`src/rtl/psec6_readout_pkg.sv`:
```
// Constants and types shared by the per-channel timestamp serializers and the
// readout multiplexer that selects between their POCI bits.
package psec6_readout_pkg;

  localparam int CH_REG_START_ADDR = 12;
  localparam int NUM_REGS_PER_CH   = 7;
  localparam int NUM_CH            = 8;

  typedef enum logic [1:0] {
    EMPTY  = 2'd0,
    ARMED  = 2'd1,
    LOCKED = 2'd2
  } snap_state_t;

  // First SPI register address owned by channel idx.
  function automatic int ch_base(input int idx);
    return CH_REG_START_ADDR + idx * NUM_REGS_PER_CH;
  endfunction

endpackage

```
`src/rtl/byte_shifter.sv`:
```
// MSB-first byte shifter: loads a byte on a matching read, then shifts it out
// over the following seven read edges; o_wrap marks the edge that shows bit 0.
module byte_shifter (
  input  logic       i_clk,
  input  logic       i_rstn,
  input  logic       i_cs,
  input  logic       i_rd_en,
  input  logic       i_match,
  input  logic [7:0] i_byte,
  output logic       o_load,
  output logic       o_wrap,
  output logic       o_sdo
);

  logic [7:0] r_sh;
  logic [2:0] r_bcnt;

  assign o_load = i_cs & i_rd_en & i_match & (r_bcnt == 3'd0);
  assign o_wrap = i_cs & i_rd_en & (r_bcnt == 3'd7);
  assign o_sdo  = r_sh[7];

  always_ff @(posedge i_clk or negedge i_rstn) begin
    if (!i_rstn) begin
      r_sh   <= 8'h00;
      r_bcnt <= 3'd0;
    end else if (!i_cs) begin
      r_sh   <= 8'h00;
      r_bcnt <= 3'd0;
    end else if (i_rd_en) begin
      // Once a byte is in flight the address is not looked at again.
      if (r_bcnt != 3'd0) begin
        r_sh   <= r_sh << 1;
        r_bcnt <= r_bcnt + 3'd1;
      end else if (i_match) begin
        r_sh   <= i_byte;
        r_bcnt <= 3'd1;
      end
    end
  end

endmodule

```
`src/rtl/ch_timestamp_serializer.sv`:
```
// Per-channel timestamp snapshot held as SPI-readable byte registers and
// serialized MSB-first onto this channel's POCI line.
module ch_timestamp_serializer #(
  parameter int CH_INDEX          = 0,
  parameter int CH_REG_START_ADDR = psec6_readout_pkg::CH_REG_START_ADDR,
  parameter int NUM_REGS_PER_CH   = psec6_readout_pkg::NUM_REGS_PER_CH,
  localparam int TS_WIDTH         = 8 * NUM_REGS_PER_CH
) (
  input  logic                spi_clk,
  input  logic                rstn,
  inout  wire                 DVDD,
  inout  wire                 DVSS,
  input  logic                cs,
  input  logic [6:0]          addr,
  input  logic                rd_en,
  input  logic [TS_WIDTH-1:0] ts_data,
  input  logic                ts_valid,
  output logic                poci_out,
  output logic                data_ready,
  output logic                ovf
);

  import psec6_readout_pkg::*;

  localparam int BASE = CH_REG_START_ADDR + CH_INDEX * NUM_REGS_PER_CH;
  localparam int LAST = BASE + NUM_REGS_PER_CH - 1;

  snap_state_t         r_state;
  snap_state_t         w_state_next;
  logic [TS_WIDTH-1:0] r_snap;
  logic                r_ovf;
  logic                w_ovf_next;
  logic                w_capture;
  logic [2:0]          r_offset;
  logic [2:0]          w_k;
  logic                w_match;
  logic                w_load;
  logic                w_wrap;
  logic                w_release;
  logic [7:0]          w_load_byte;
  logic [7:0]          w_bytes [8];
  logic                w_unused_power;

  assign w_unused_power = &{1'b0, DVDD, DVSS};

  assign w_match = (int'(addr) >= BASE) && (int'(addr) <= LAST);
  assign w_k     = 3'(addr - 7'(BASE));

  for (genvar gi = 0; gi < 8; gi++) begin : g_bytes
    if (gi < NUM_REGS_PER_CH) begin : g_live
      assign w_bytes[gi] = r_snap[8*gi +: 8];
    end else begin : g_pad
      assign w_bytes[gi] = 8'h00;
    end
  end

  // An EMPTY channel answers reads with zeros rather than stale data.
  assign w_load_byte = (r_state == EMPTY) ? 8'h00 : w_bytes[w_k];

  byte_shifter u_shifter (
    .i_clk   (spi_clk),
    .i_rstn  (rstn),
    .i_cs    (cs),
    .i_rd_en (rd_en),
    .i_match (w_match),
    .i_byte  (w_load_byte),
    .o_load  (w_load),
    .o_wrap  (w_wrap),
    .o_sdo   (poci_out)
  );

  assign w_release = (r_state == LOCKED) && w_wrap &&
                     (r_offset == 3'(NUM_REGS_PER_CH - 1));

  always_comb begin
    w_state_next = r_state;
    w_ovf_next   = r_ovf;
    w_capture    = 1'b0;
    case (r_state)
      EMPTY: begin
        if (ts_valid) begin
          w_capture    = 1'b1;
          w_state_next = ARMED;
        end
      end
      ARMED: begin
        if (w_load) begin
          w_state_next = LOCKED;
          if (ts_valid) w_ovf_next = 1'b1;
        end else if (ts_valid) begin
          w_capture  = 1'b1;
          w_ovf_next = 1'b1;
        end
      end
      LOCKED: begin
        if (!cs) begin
          w_state_next = ARMED;
          if (ts_valid) w_ovf_next = 1'b1;
        end else if (w_release) begin
          // A capture on the release edge is a fresh snapshot, not an overflow.
          w_ovf_next = 1'b0;
          if (ts_valid) begin
            w_capture    = 1'b1;
            w_state_next = ARMED;
          end else begin
            w_state_next = EMPTY;
          end
        end else if (ts_valid) begin
          w_ovf_next = 1'b1;
        end
      end
      default: w_state_next = EMPTY;
    endcase
  end

  always_ff @(posedge spi_clk or negedge rstn) begin
    if (!rstn) begin
      r_state  <= EMPTY;
      r_snap   <= '0;
      r_ovf    <= 1'b0;
      r_offset <= 3'd0;
    end else begin
      r_state <= w_state_next;
      r_ovf   <= w_ovf_next;
      if (w_capture) r_snap <= ts_data;
      if (w_load) r_offset <= w_k;
    end
  end

  assign data_ready = (r_state != EMPTY);
  assign ovf        = r_ovf;

endmodule

```
`config.mk`:
```
export PLATFORM = asap7
export DESIGN_NAME = ch_timestamp_serializer
export DESIGN_NICKNAME = d
export VERILOG_FILES = /design/src/rtl/psec6_readout_pkg.sv /design/src/rtl/byte_shifter.sv /design/src/rtl/ch_timestamp_serializer.sv
export SDC_FILE = /design/constraint.sdc
export NUM_CORES = 1
export LEC_CHECK = 0
export BUFFER_PORTS_ARGS = -buffer_cell BUFx2_ASAP7_75t_R
export CELL_PAD_IN_SITES_DETAIL_PLACEMENT = 0
export CELL_PAD_IN_SITES_GLOBAL_PLACEMENT = 1
export CORE_UTILIZATION = 40
export CORNER = WC
export DETAILED_ROUTE_END_ITERATION = 10
export PLACE_DENSITY = 0.71
export SETUP_SLACK_MARGIN = 40.0
export SLEW_MARGIN = 40
export SYNTH_ARGS = -nofsm -noshare
export SYNTH_HDL_FRONTEND = slang
export SYNTH_SLANG_ARGS = --single-unit
```
`constraint.sdc`:
```
# times in ps, capacitances in fF
create_clock -name spi_clk -period 608 [get_ports spi_clk]
set_clock_uncertainty 20 [all_clocks]
set_input_delay 60.8 -clock spi_clk [delete_from_list [all_inputs] [get_ports spi_clk]]
set_output_delay 60.8 -clock spi_clk [all_outputs]
set_load 2 [all_outputs]
```
# Word-level counts from Yosys, hierarchy flattened

Index checks and enable logic that the tools add are counted.

Register bits after elaboration: 73
Bits of input ports: 68
Output and inout bits: 5
Word-level logic and storage cells: 62

$add $sub $neg: 2
$lt $le $gt $ge: 3
Equality and inequality tests: 9
Mux-type cells: 27
Bitwise logic cells: 5
Reduce and logical (&&, ||, !) cells: 10

Operators by type and width:

| operator            | count |
|---|---|
| $mux 8              | 7 |
| $bmux 8 s3          | 1 |
| $mux 3              | 4 |
| $mux 1              | 8 |
| $mux 2              | 4 |
| $ge 7x4->1 const B  | 1 |
| $le 7x5->1 const B  | 1 |
| $eq 3x3->1 const B  | 2 |
| $pmux 2 s3          | 1 |
| $and 1x1->1         | 4 |
| $ge 4x4->1 const B  | 1 |
| $ne 2x1->1 const B  | 2 |
| $not 3->4           | 1 |
| $reduce_bool 2->1   | 2 |
| $add 3x1->3 const B | 1 |
| $logic_and 1x1->1   | 3 |
| $logic_not 3->1     | 1 |
| $ne 3x1->1 const B  | 1 |
| $ne 3x3->1 const B  | 1 |
| $pmux 1 s3          | 1 |
| $reduce_and 3->1    | 1 |
| $reduce_bool 3->1   | 1 |
| $sub 3x3->3 const B | 1 |
| $eq 2x1->1 const B  | 1 |
| other kinds (5)     | 5 |

# Longest topological paths before layout

Gate-level depths: netlist of run 1.

Depth in word-level cells: 10
Depth in mapped cells: 10
Mapped depth without buffers: 5

# Hierarchy

Synthesis of run 1 repeated with hierarchy kept, for this count alone.

Cell total of the unflattened synthesis: 464
Area total of the unflattened synthesis: 62.738 um^2

Modules (own cells, without submodules):

| module                  | times used | cells an instance | area each (um^2) | seq. area each (um^2) |
|---|---|---|---|---|
| ch_timestamp_serializer | 1          | 390               | 52.138           | 23.503 |
| byte_shifter            | 1          | 74                | 10.600           | 4.170 |

# Worst setup path after synthesis of run 1

No wires, ideal clock.

Path kind: reg2reg
Start: reg u_shifter.r_bcnt[0]
End: reg r_snap[24]
Setup time: 10.9 ps
Arrival time: 450.7 ps
Required time: 577.1 ps
Setup slack: 126.4 ps
Stages on the path, launching flop included: 10
Buffers on the path: 4
Period minus slack after synthesis: 481.6 ps
Path through: DFFASRHQNx1 -> BUFx2 -> NOR2x1 -> AND5x1 -> NAND2x1 -> AO221x1 -> BUFx2 -> BUFx2 -> AO32x1 -> BUFx3

Word-level cells in the longest chain between the ends: 7
Elaborated cells on any way between the ends: 10
Classes of those cells: 1 x eq/ne; 4 x mux; 2 x bitwise; 3 x reduce/logical

Ends and longest elaborated chain:

| what                           | RTL line                       | RTL |
|---|---|---|
| start, declared                | byte_shifter.sv:16             | `logic [2:0] r_bcnt;` |
| start signal, assigned         | byte_shifter.sv:33             | `r_bcnt <= r_bcnt + 3'd1;` |
| $eq 3x3->1                     | byte_shifter.sv:19             | `assign o_wrap = i_cs & i_rd_en & (r_bcnt == 3'd7);` |
| $and 1x1->1                    | byte_shifter.sv:19             |  |
| $logic_and 1x1->1 (2 in a row) | ch_timestamp_serializer.sv:72  | `assign w_release = (r_state == LOCKED) && w_wrap &&` |
| $mux 1                         | ch_timestamp_serializer.sv:99  | `end else if (w_release) begin` |
| $mux 1                         | ch_timestamp_serializer.sv:96  | `if (!cs) begin` |
| $pmux 1 s3 *                   | ch_timestamp_serializer.sv:79  | `case (r_state)` |
| end signal, assigned           | ch_timestamp_serializer.sv:125 | `if (w_capture) r_snap <= ts_data;` |
| end, declared                  | ch_timestamp_serializer.sv:30  | `logic [TS_WIDTH-1:0] r_snap;` |

Every way passes the cells marked *; elsewhere a longest branch is shown, timed or not.
A chain may end at the register's enable or synchronous reset.

# Worst setup path after layout of run 1

Start: reg u_shifter.r_bcnt[0]
End: reg r_snap[29]

The elaborated chain is that of the path after synthesis.

==> metrics, run 1 <==
status complete, no violations; Detailed Routing Iterations Pass 1 4; CP Capture Type register; Synth area leader DFFASRHQNx1; Critical Path Source Type register; CP arrival 592 ps; vias in the first global route 4,276; Crit Path Class reg -> reg; TNS Setup 0 ps; Final Critical Period 528.2 ps; Slew Viols, Final 0; CTS root buf BUFx4; Resized cells post-CTS 0; Synth warnings 1; wire length on M3 642 um; clock sinks 73; top-area cell type share of the netlist area 46.27%; Num CTS Buffers 9; IO Count 73; Total GRT Usage 8.209%; Final nets 647; synth unique cells 26; Mapped Cells 433; final setup violation count 0; H-tree depth 3; Pleak 624.3 nW; Seq/Total Area, Yosys 46.27%; Die W 14.23 um; die area 202.4 sq um; maximum vdd drop 1345 uV; endpoints left unconstrained 2; synthesis-to-finish area growth 19.50%; initial DRC count 207; Slew headroom 45.81%; share of cells above drive strength 1 36.55%; fmax 1.893 GHz; Post-Syn Area per Cell 0.1381 sq um; M2 wire length 477 um; floorplan core area 144.3 sq um; drt drc 0; PwrDens 4215 mW/mm^2; Worst-Margin Slew 173.4 ps; largest net degree at the start of global routing 52; routed length on M4 98 um; max-cap violations 0; unrepaired setup endpoints after global routing false; Mapped Area 59.81 sq um; Area contributors post-synth DFFASRHQNx1, AO32x1, OA211x2; Worst-path clk slew 34 ps; fin cells 668; num rows 44; routed wire length 1.280 mm; total grt overflow 0; Placed Cells incl. Taps 592; CP max FO 14; worst min-delay path category in -> reg; worst skew pair latency 92 ps; wire per inst 1.916 um; FF+latch count, synth 73; Final period util 86.88%; post-CTS setup buffer count 0; design area 71.47 sq um; diode count 0; placed wire-length estimate 918.7 um; # port buffers 70; Post-DRT Antenna Nets 0; Max clock buf depth 2; critical path required time 672 ps; initial core utilization 41.43%; hold buffers post-CTS 58; die height 14.23 um; DR vias/cell 6.608; via count 4,414; first-pass GRT wire length 2.046 mm; CTS tree built; Power Total 0.0003013 W; placed inst area 65.11 sq um; GPL Wtd Cong 0.5461; final hold vios 0
## per-layer routing
metal,part of all wire [%],global-route usage [%],vias up
M2,37,17.69,2444
M7,0,0,-
M4,7.7,2.406,67
M1,-,-,1661
M5,4.8,3.326,0
M6,0,0,0
M3,50,16.71,242
## through the flow
| stage | setup WS (ps) | hold WS, ps | utilization, % |
|---|---|---|---|
| floorplan | 126.4 | 12.55 | - |
| global placement | 56.67 | 78.87 | 44.39 |
| detailed placement | 87.25 | 79.99 | 45.11 |
| CTS | 82.86 | 2.648 | 49.07 |
| global route | 60.38 | 0.4245 | 49.52 |
| finish | 79.75 | 3.923 | 49.52 |
## final cells by class
type,instances,area [sq um]
multi-input cells,204,21.75
clock buffers,14,1.487
well taps,88,2.566
repair buffers,146,11.74
inverters,70,3.062
flip-flops and latches,73,27.67
tie cells,73,3.193
fillers,759,72.87
## worst paths after layout
kind / cells past startpoint / slack, ps / endpoint / from
max: 8 / 80 / r_snap[29] / u_shifter.r_bcnt[0]
min: 3 / 4 / u_shifter.r_bcnt[0] / rd_en
max reg2reg: 8 / 80 / r_snap[29] / u_shifter.r_bcnt[0]
min reg2reg: 2 / 79 / r_snap[4] / r_snap[4]
max in group asynchronous: 7 / 354 / r_snap[14] / rstn
min in group asynchronous: 4 / 20 / u_shifter.r_bcnt[2] / rstn
## where the power goes
part           leakage [nW]  internal (W)  total [W]  switching, W
sequential              164      0.000123   0.000138     0.0000141
combinational           436     0.0000478  0.0000955     0.0000473
clock                  24.3     0.0000331  0.0000681     0.0000349
## flip-flops by register name (all words and copies together), names as in the netlist
name	cells
u_shifter.r_sh	8
r_offset	3
r_state	2
ovf	1
r_snap	56
u_shifter.r_bcnt	3
## kinds of logic after synthesis
logic type	share of synthesized area, %
flops	46.27
xor+xnor	0.5363
compound gates	22.87
simple gates	12.92
other cells	0.07314
buf+inv	17.33
## critical path: stages (launching register included)
cell and delay, ps:
DFFASRHQNx1 138, NOR2x1 26, AND5x1 79, NAND2x1 22, AO221x2 71, BUFx6f 42
BUFx6f 36, BUFx6f 34, AO32x1 46
## Yosys cell counts (all sizes together)
cell,number
OA31,1
NOR2,19
TIEHI,1
XOR2,2
OR4,1
AND5,1
AO32,56
BUF,85
AND2,6
AO221,2
OA211,33
INV,70
AO31,2
OA21,6
NAND2,33
OAI21,9
AO21,6
NAND3,1
AND4,2
OR3,16
DFFASRHQN,73
AO22,1
AND3,7
## cell usage in the layout, fill, tap and decap left out, drive strengths merged, types with 2 or more instances in the layout
cell type,synthesis,routed
AO221,2,2
BUF,85,160
XOR2,2,2
AND4,2,2
NOR2,19,19
OA21,6,6
INV,70,70
OR3,16,16
AO21,6,6
AO32,56,56
DFFASRHQN,73,73
OA211,33,33
AO31,2,2
AND3,7,7
OAI21,9,9
TIEHI,1,73
AND2,6,6
NAND2,33,33
No activity file was read; power rests on OpenSTA's default activity.
==> run 2, diff against run 1 <==
- CTS_CLUSTER_SIZE: default -> 14
- PLACE_DENSITY: 0.71 -> default
- PLACE_DENSITY_LB_ADDON: default -> 0.1
==> metrics, run 2 (same netlist as run 1, synthesis figures left out) <==
Power Total 0.0003171 W; status complete, no violations; critical path required time 651 ps; Pleak 666.0 nW; GPL Wtd Cong 0.5388; Num CTS Buffers 9; Die W 14.23 um; R2R Setup Slk 90 ps; endpoints left unconstrained 2; synthesis-to-finish area growth 24.99%; Slew headroom 47.75%; Detailed Routing Iterations Pass 1 4; initial core utilization 41.43%; fmax 1.929 GHz; Final period util 85.28%; M2 wire length 513 um; Worst-Margin Slew 167.2 ps; diode count 0; final setup violation count 0; Resized cells post-CTS 0; largest net degree at the start of global routing 49; worst skew pair latency 94 ps; Worst-path clk slew 34 ps; Total GRT Usage 8.306%; Final nets 691; CP max FO 20; floorplan core area 144.3 sq um; max-cap violations 0; wire per inst 1.877 um; DR vias/cell 6.419; placed wire-length estimate 922.2 um; TNS Setup 0 ps; first-pass GRT wire length 2.057 mm; CP arrival 562 ps; Slew Viols, Final 0; initial DRC count 173; H-tree depth 3; routed length on M4 100 um; max reg flops 56; Max clock buf depth 2; vias in the first global route 4,228; hold slack 3.294 ps; Post-DRT Antenna Nets 0; share of cells above drive strength 1 41.21%; Biggest register r_snap; CTS root buf BUFx4; unrepaired setup endpoints after global routing false; worst min-delay path category in -> reg; via count 4,583; CP Capture Type register; total grt overflow 0; num rows 44; drt drc 0; die height 14.23 um; IO Count 73; final hold vios 0; Crit Path Class reg -> reg; wire length on M3 667 um; PwrDens 4241 mW/mm^2; Critical Path Source Type register; routed wire length 1.340 mm; commonest non-fill, non-tap cell in the layout BUFx2; # port buffers 70; Final Critical Period 518.5 ps; maximum vdd drop 1284 uV; die area 202.4 sq um; most frequent cells in the layout BUFx2, DFFASRHQNx1, TIEHIx1, INVx1, AO32x1; clock sinks 73; Top Registers r_snap: 56 flops, u_shifter.r_sh: 8 flops; CTS tree built
[run 2: critical path, stage by stage (launching register included)]
cell and delay [ps]:
DFFASRHQNx1 138, NOR2x1 29, AND5x1 79, AO221x2 100, BUFx3 74, AO32x1 44
[run 2: path summary, 6_finish.rpt]
kind / end / from / cells after the start
min: u_shifter.r_bcnt[0] / rd_en / 3
min reg2reg: r_snap[51] / r_snap[51] / 2
max in group asynchronous: r_snap[35] / rstn / 5
max: r_snap[15] / u_shifter.r_bcnt[0] / 5
min in group asynchronous: r_snap[34] / rstn / 4
max reg2reg: r_snap[15] / u_shifter.r_bcnt[0] / 5
[run 2: per-stage QoR]
step	std cells	instance area, sq um	setup WS (ps)	utilization [%]
final	714	74.75	89.51	51.79
after CTS	664	70.79	92.74	49.04
after floorplan	505	62.96	126.4	-
after global routing	714	74.75	74.95	51.79
after detailed placement	590	64.69	96.15	44.82
after global placement	588	64.39	98.85	44.61
[run 2: timing repair]
| action | in CTS | in global routing |
|---|---|---|
| hold endpoints to repair | 106 | 56 |
| setup buffers | 0 | 0 |
| hold buffers | 58 | 48 |
[run 2: cell type report]
| cell class | count | area, sq um |
|---|---|---|
| Fill cell | 777 | 69.59 |
| Sequential cell | 73 | 27.67 |
| Multi-Input combinational cell | 204 | 21.75 |
| Timing Repair Buffer | 190 | 14.64 |
| Tie cell | 73 | 3.193 |
| Inverter | 70 | 3.062 |
| Tap cell | 88 | 2.566 |
| Clock buffer | 15 | 1.793 |
| Clock inverter | 1 | 0.07290 |
[run 2: report_power, final]
| part | switching (W) | internal, W | leakage [nW] |
|---|---|---|---|
| clock network | 0.0000383 | 0.0000421 | 31.9 |
| registers | 0.0000143 | 0.000123 | 164 |
| logic | 0.0000483 | 0.0000501 | 470 |
[run 2: per-layer routing]
metal	GRT usage, %	part of all wire [%]	vias to the layer above
M1	-	-	1751
M2	18.80	38	2561
M3	16.45	50	217
M4	2.727	7.5	54
M5	2.677	4.3	0
M6	0	0	0
M7	0	0	-
==> run 3, diff against run 2 <==
- ABC_AREA: default -> 1
==> metrics, run 3 <==
status complete, no violations; Top Registers r_snap: 56 flops, u_shifter.r_sh: 8 flops; Seq/Total Area, Yosys 37.47%; Die W 15.59 um; Critical R2R Launch u_shifter.r_bcnt[1]; Mapped Area 73.85 sq um; vias in the first global route 5,042; Synth area leader DFFASRHQNx1; CP arrival 587 ps; initial DRC count 103; Critical Path Source Type register; floorplan core area 183.0 sq um; Pleak 834.3 nW; # port buffers 70; Hold EP r_snap[0]; first-pass GRT wire length 2.391 mm; reg2reg end r_snap[25]; Worst Hold Depth 4; synth unique cells 28; Final nets 861; Slew Viols, Final 0; IO Count 73; Synth warnings 1; Final period util 89.94%; worst skew pair latency 92 ps; diode count 0; final hold vios 0; placed wire-length estimate 1.046 mm; die area 243.0 sq um; Commonest cells post-synth OAI21x1, INVx1, NAND2x2, DFFASRHQNx1, NAND2x1; ys flop type DFFASRHQNx1; H-tree depth 3; critical path cell sequence NAND3x2 > NOR2x1 > INVx1 > OAI21x1 > AOI21x1 > BUFx6f > BUFx2 > NAND2x2 > NAND2x2; top-area cell type share of the netlist area 37.47%; Worst Reg-to-Reg Cells 9; num rows 50; routed length on M4 83 um; Worst-path clk slew 33 ps; Post-Syn Area per Cell 0.1401 sq um; wire length on M3 734 um; clock sinks 73; Synth async-reset ratio 100.0%; die height 15.59 um; Post-DRT Antenna Nets 0; Biggest register r_snap; GPL Wtd Cong 0.5591; max-cap violations 0; Slew headroom 42.13%; Num CTS Buffers 9; worst min-delay path category in -> reg; post-layout util 51.51%; final setup violation count 0; FF+latch count, synth 73; most frequent cells in the layout BUFx2, OAI21x1, NAND2x2, INVx1; synthesis-to-finish area growth 27.62%; CTS root buf BUFx4; crit-path most repeated cell NAND2x2; largest net degree at the start of global routing 57; slowest CP cell DFFASRHQNx1; maximum vdd drop 2372 uV; critical path required time 648 ps; unrepaired setup endpoints after global routing false; share of cells above drive strength 1 43.70%; via count 5,113; Worst Min Path Start ts_data[0]; Detailed Routing Iterations Pass 1 4; PwrDens 6438 mW/mm^2; Max clock buf depth 2; Mapped Cells 527; Resized cells post-CTS 0; Total GRT Usage 7.681%; TNS Setup 0 ps; Worst-Margin Slew 185.2 ps; Final Critical Period 546.8 ps; CP Capture Type register; wire per inst 1.633 um; DR vias/cell 5.719; total grt overflow 0; R2R Setup Slk 61 ps; Crit Path Class reg -> reg; M2 wire length 590 um; endpoints left unconstrained 2; initial core utilization 40.36%; drt drc 0; max reg flops 56; fmax 1.829 GHz; Area contributors post-synth DFFASRHQNx1, NAND2x2, OAI21x1; CTS tree built; CP max FO 12; most common cell in the netlist OAI21x1; routed wire length 1.460 mm; commonest non-fill, non-tap cell in the layout BUFx2; CP max stage delay 126 ps
[run 3: worst max-delay path: cells and delay by family, from the launching register on]
family,cells,cell delay (ps)
AOI/OAI and AO/OA,2,71
buffers and inverters,3,139
DFF,1,126
and+or+nand+nor,4,150
[run 3: worst max-delay path by stage]
stage | startpoint | to | slack, ps | cells past startpoint
after global routing | u_shifter.r_bcnt[1] | r_snap[25] | 42 | 9
after floorplan | u_shifter.r_bcnt[0] | r_snap[22] | 132 | 9
after CTS | u_shifter.r_bcnt[0] | r_snap[54] | 53 | 9
after detailed placement | u_shifter.r_bcnt[0] | r_snap[54] | 58 | 9
after global placement | u_shifter.r_bcnt[0] | r_snap[54] | 58 | 9
final | u_shifter.r_bcnt[1] | r_snap[25] | 61 | 9
[run 3: power by group]
part	switching (W)	internal (W)
Sequential	0.0000274	0.000176
Combinational	0.000206	0.000129
Clock	0.0000370	0.0000312
[run 3: per-stage QoR]
step	setup WS (ps)	power [W]	instances	hold WS, ps	instance area (sq um)
2_1_floorplan	131.7	0.0005017	599	12.55	77.00
3_3_place_gp	58.49	0.0005301	756	75.75	83.35
3_5_place_dp	58.31	0.0005330	758	49.34	83.94
4_1_cts	52.84	0.0006091	873	0.09306	92.71
5_1_grt	41.74	0.0006356	894	1.504	94.25
6_report	61.19	0.0006067	894	4.959	94.25
[run 3: layer usage]
layer / GRT usage (%) / share of wire [%] / vias up
M1: - / - / 2078
M6: 0 / 0 / 0
M7: 0 / 0 / -
M5: 2.528 / 3.6 / 0
M2: 17.30 / 40 / 2789
M4: 1.900 / 5.7 / 53
M3: 15.75 / 50 / 193
[run 3: kinds of logic after synthesis]
kind of cell / Yosys count / synth area share [%]
flip-flops: 73 / 37.47
other: 1 / 0.05923
XOR/XNOR: 1 / 0.2172
buffers and inverters: 110 / 9.260
AO/OA/AOI/OAI: 137 / 21.50
AND/OR/NAND/NOR: 205 / 31.49
[run 3: repair_timing]
| item | CTS | global route |
|---|---|---|
| hold buffers | 101 | 15 |
| hold endpoints to repair | 108 | 15 |
| setup buffers | 0 | 6 |
| setup endpoints to repair | 0 | 18 |
[run 3: layout make-up]
type	count	area, sq um
clock buffer	14	1.414
fill	1013	88.73
inverter	83	3.805
multi-input combinational	343	39.29
sequential	73	27.67
tap	100	2.916
tie	73	3.193
timing repair buffer	208	15.95
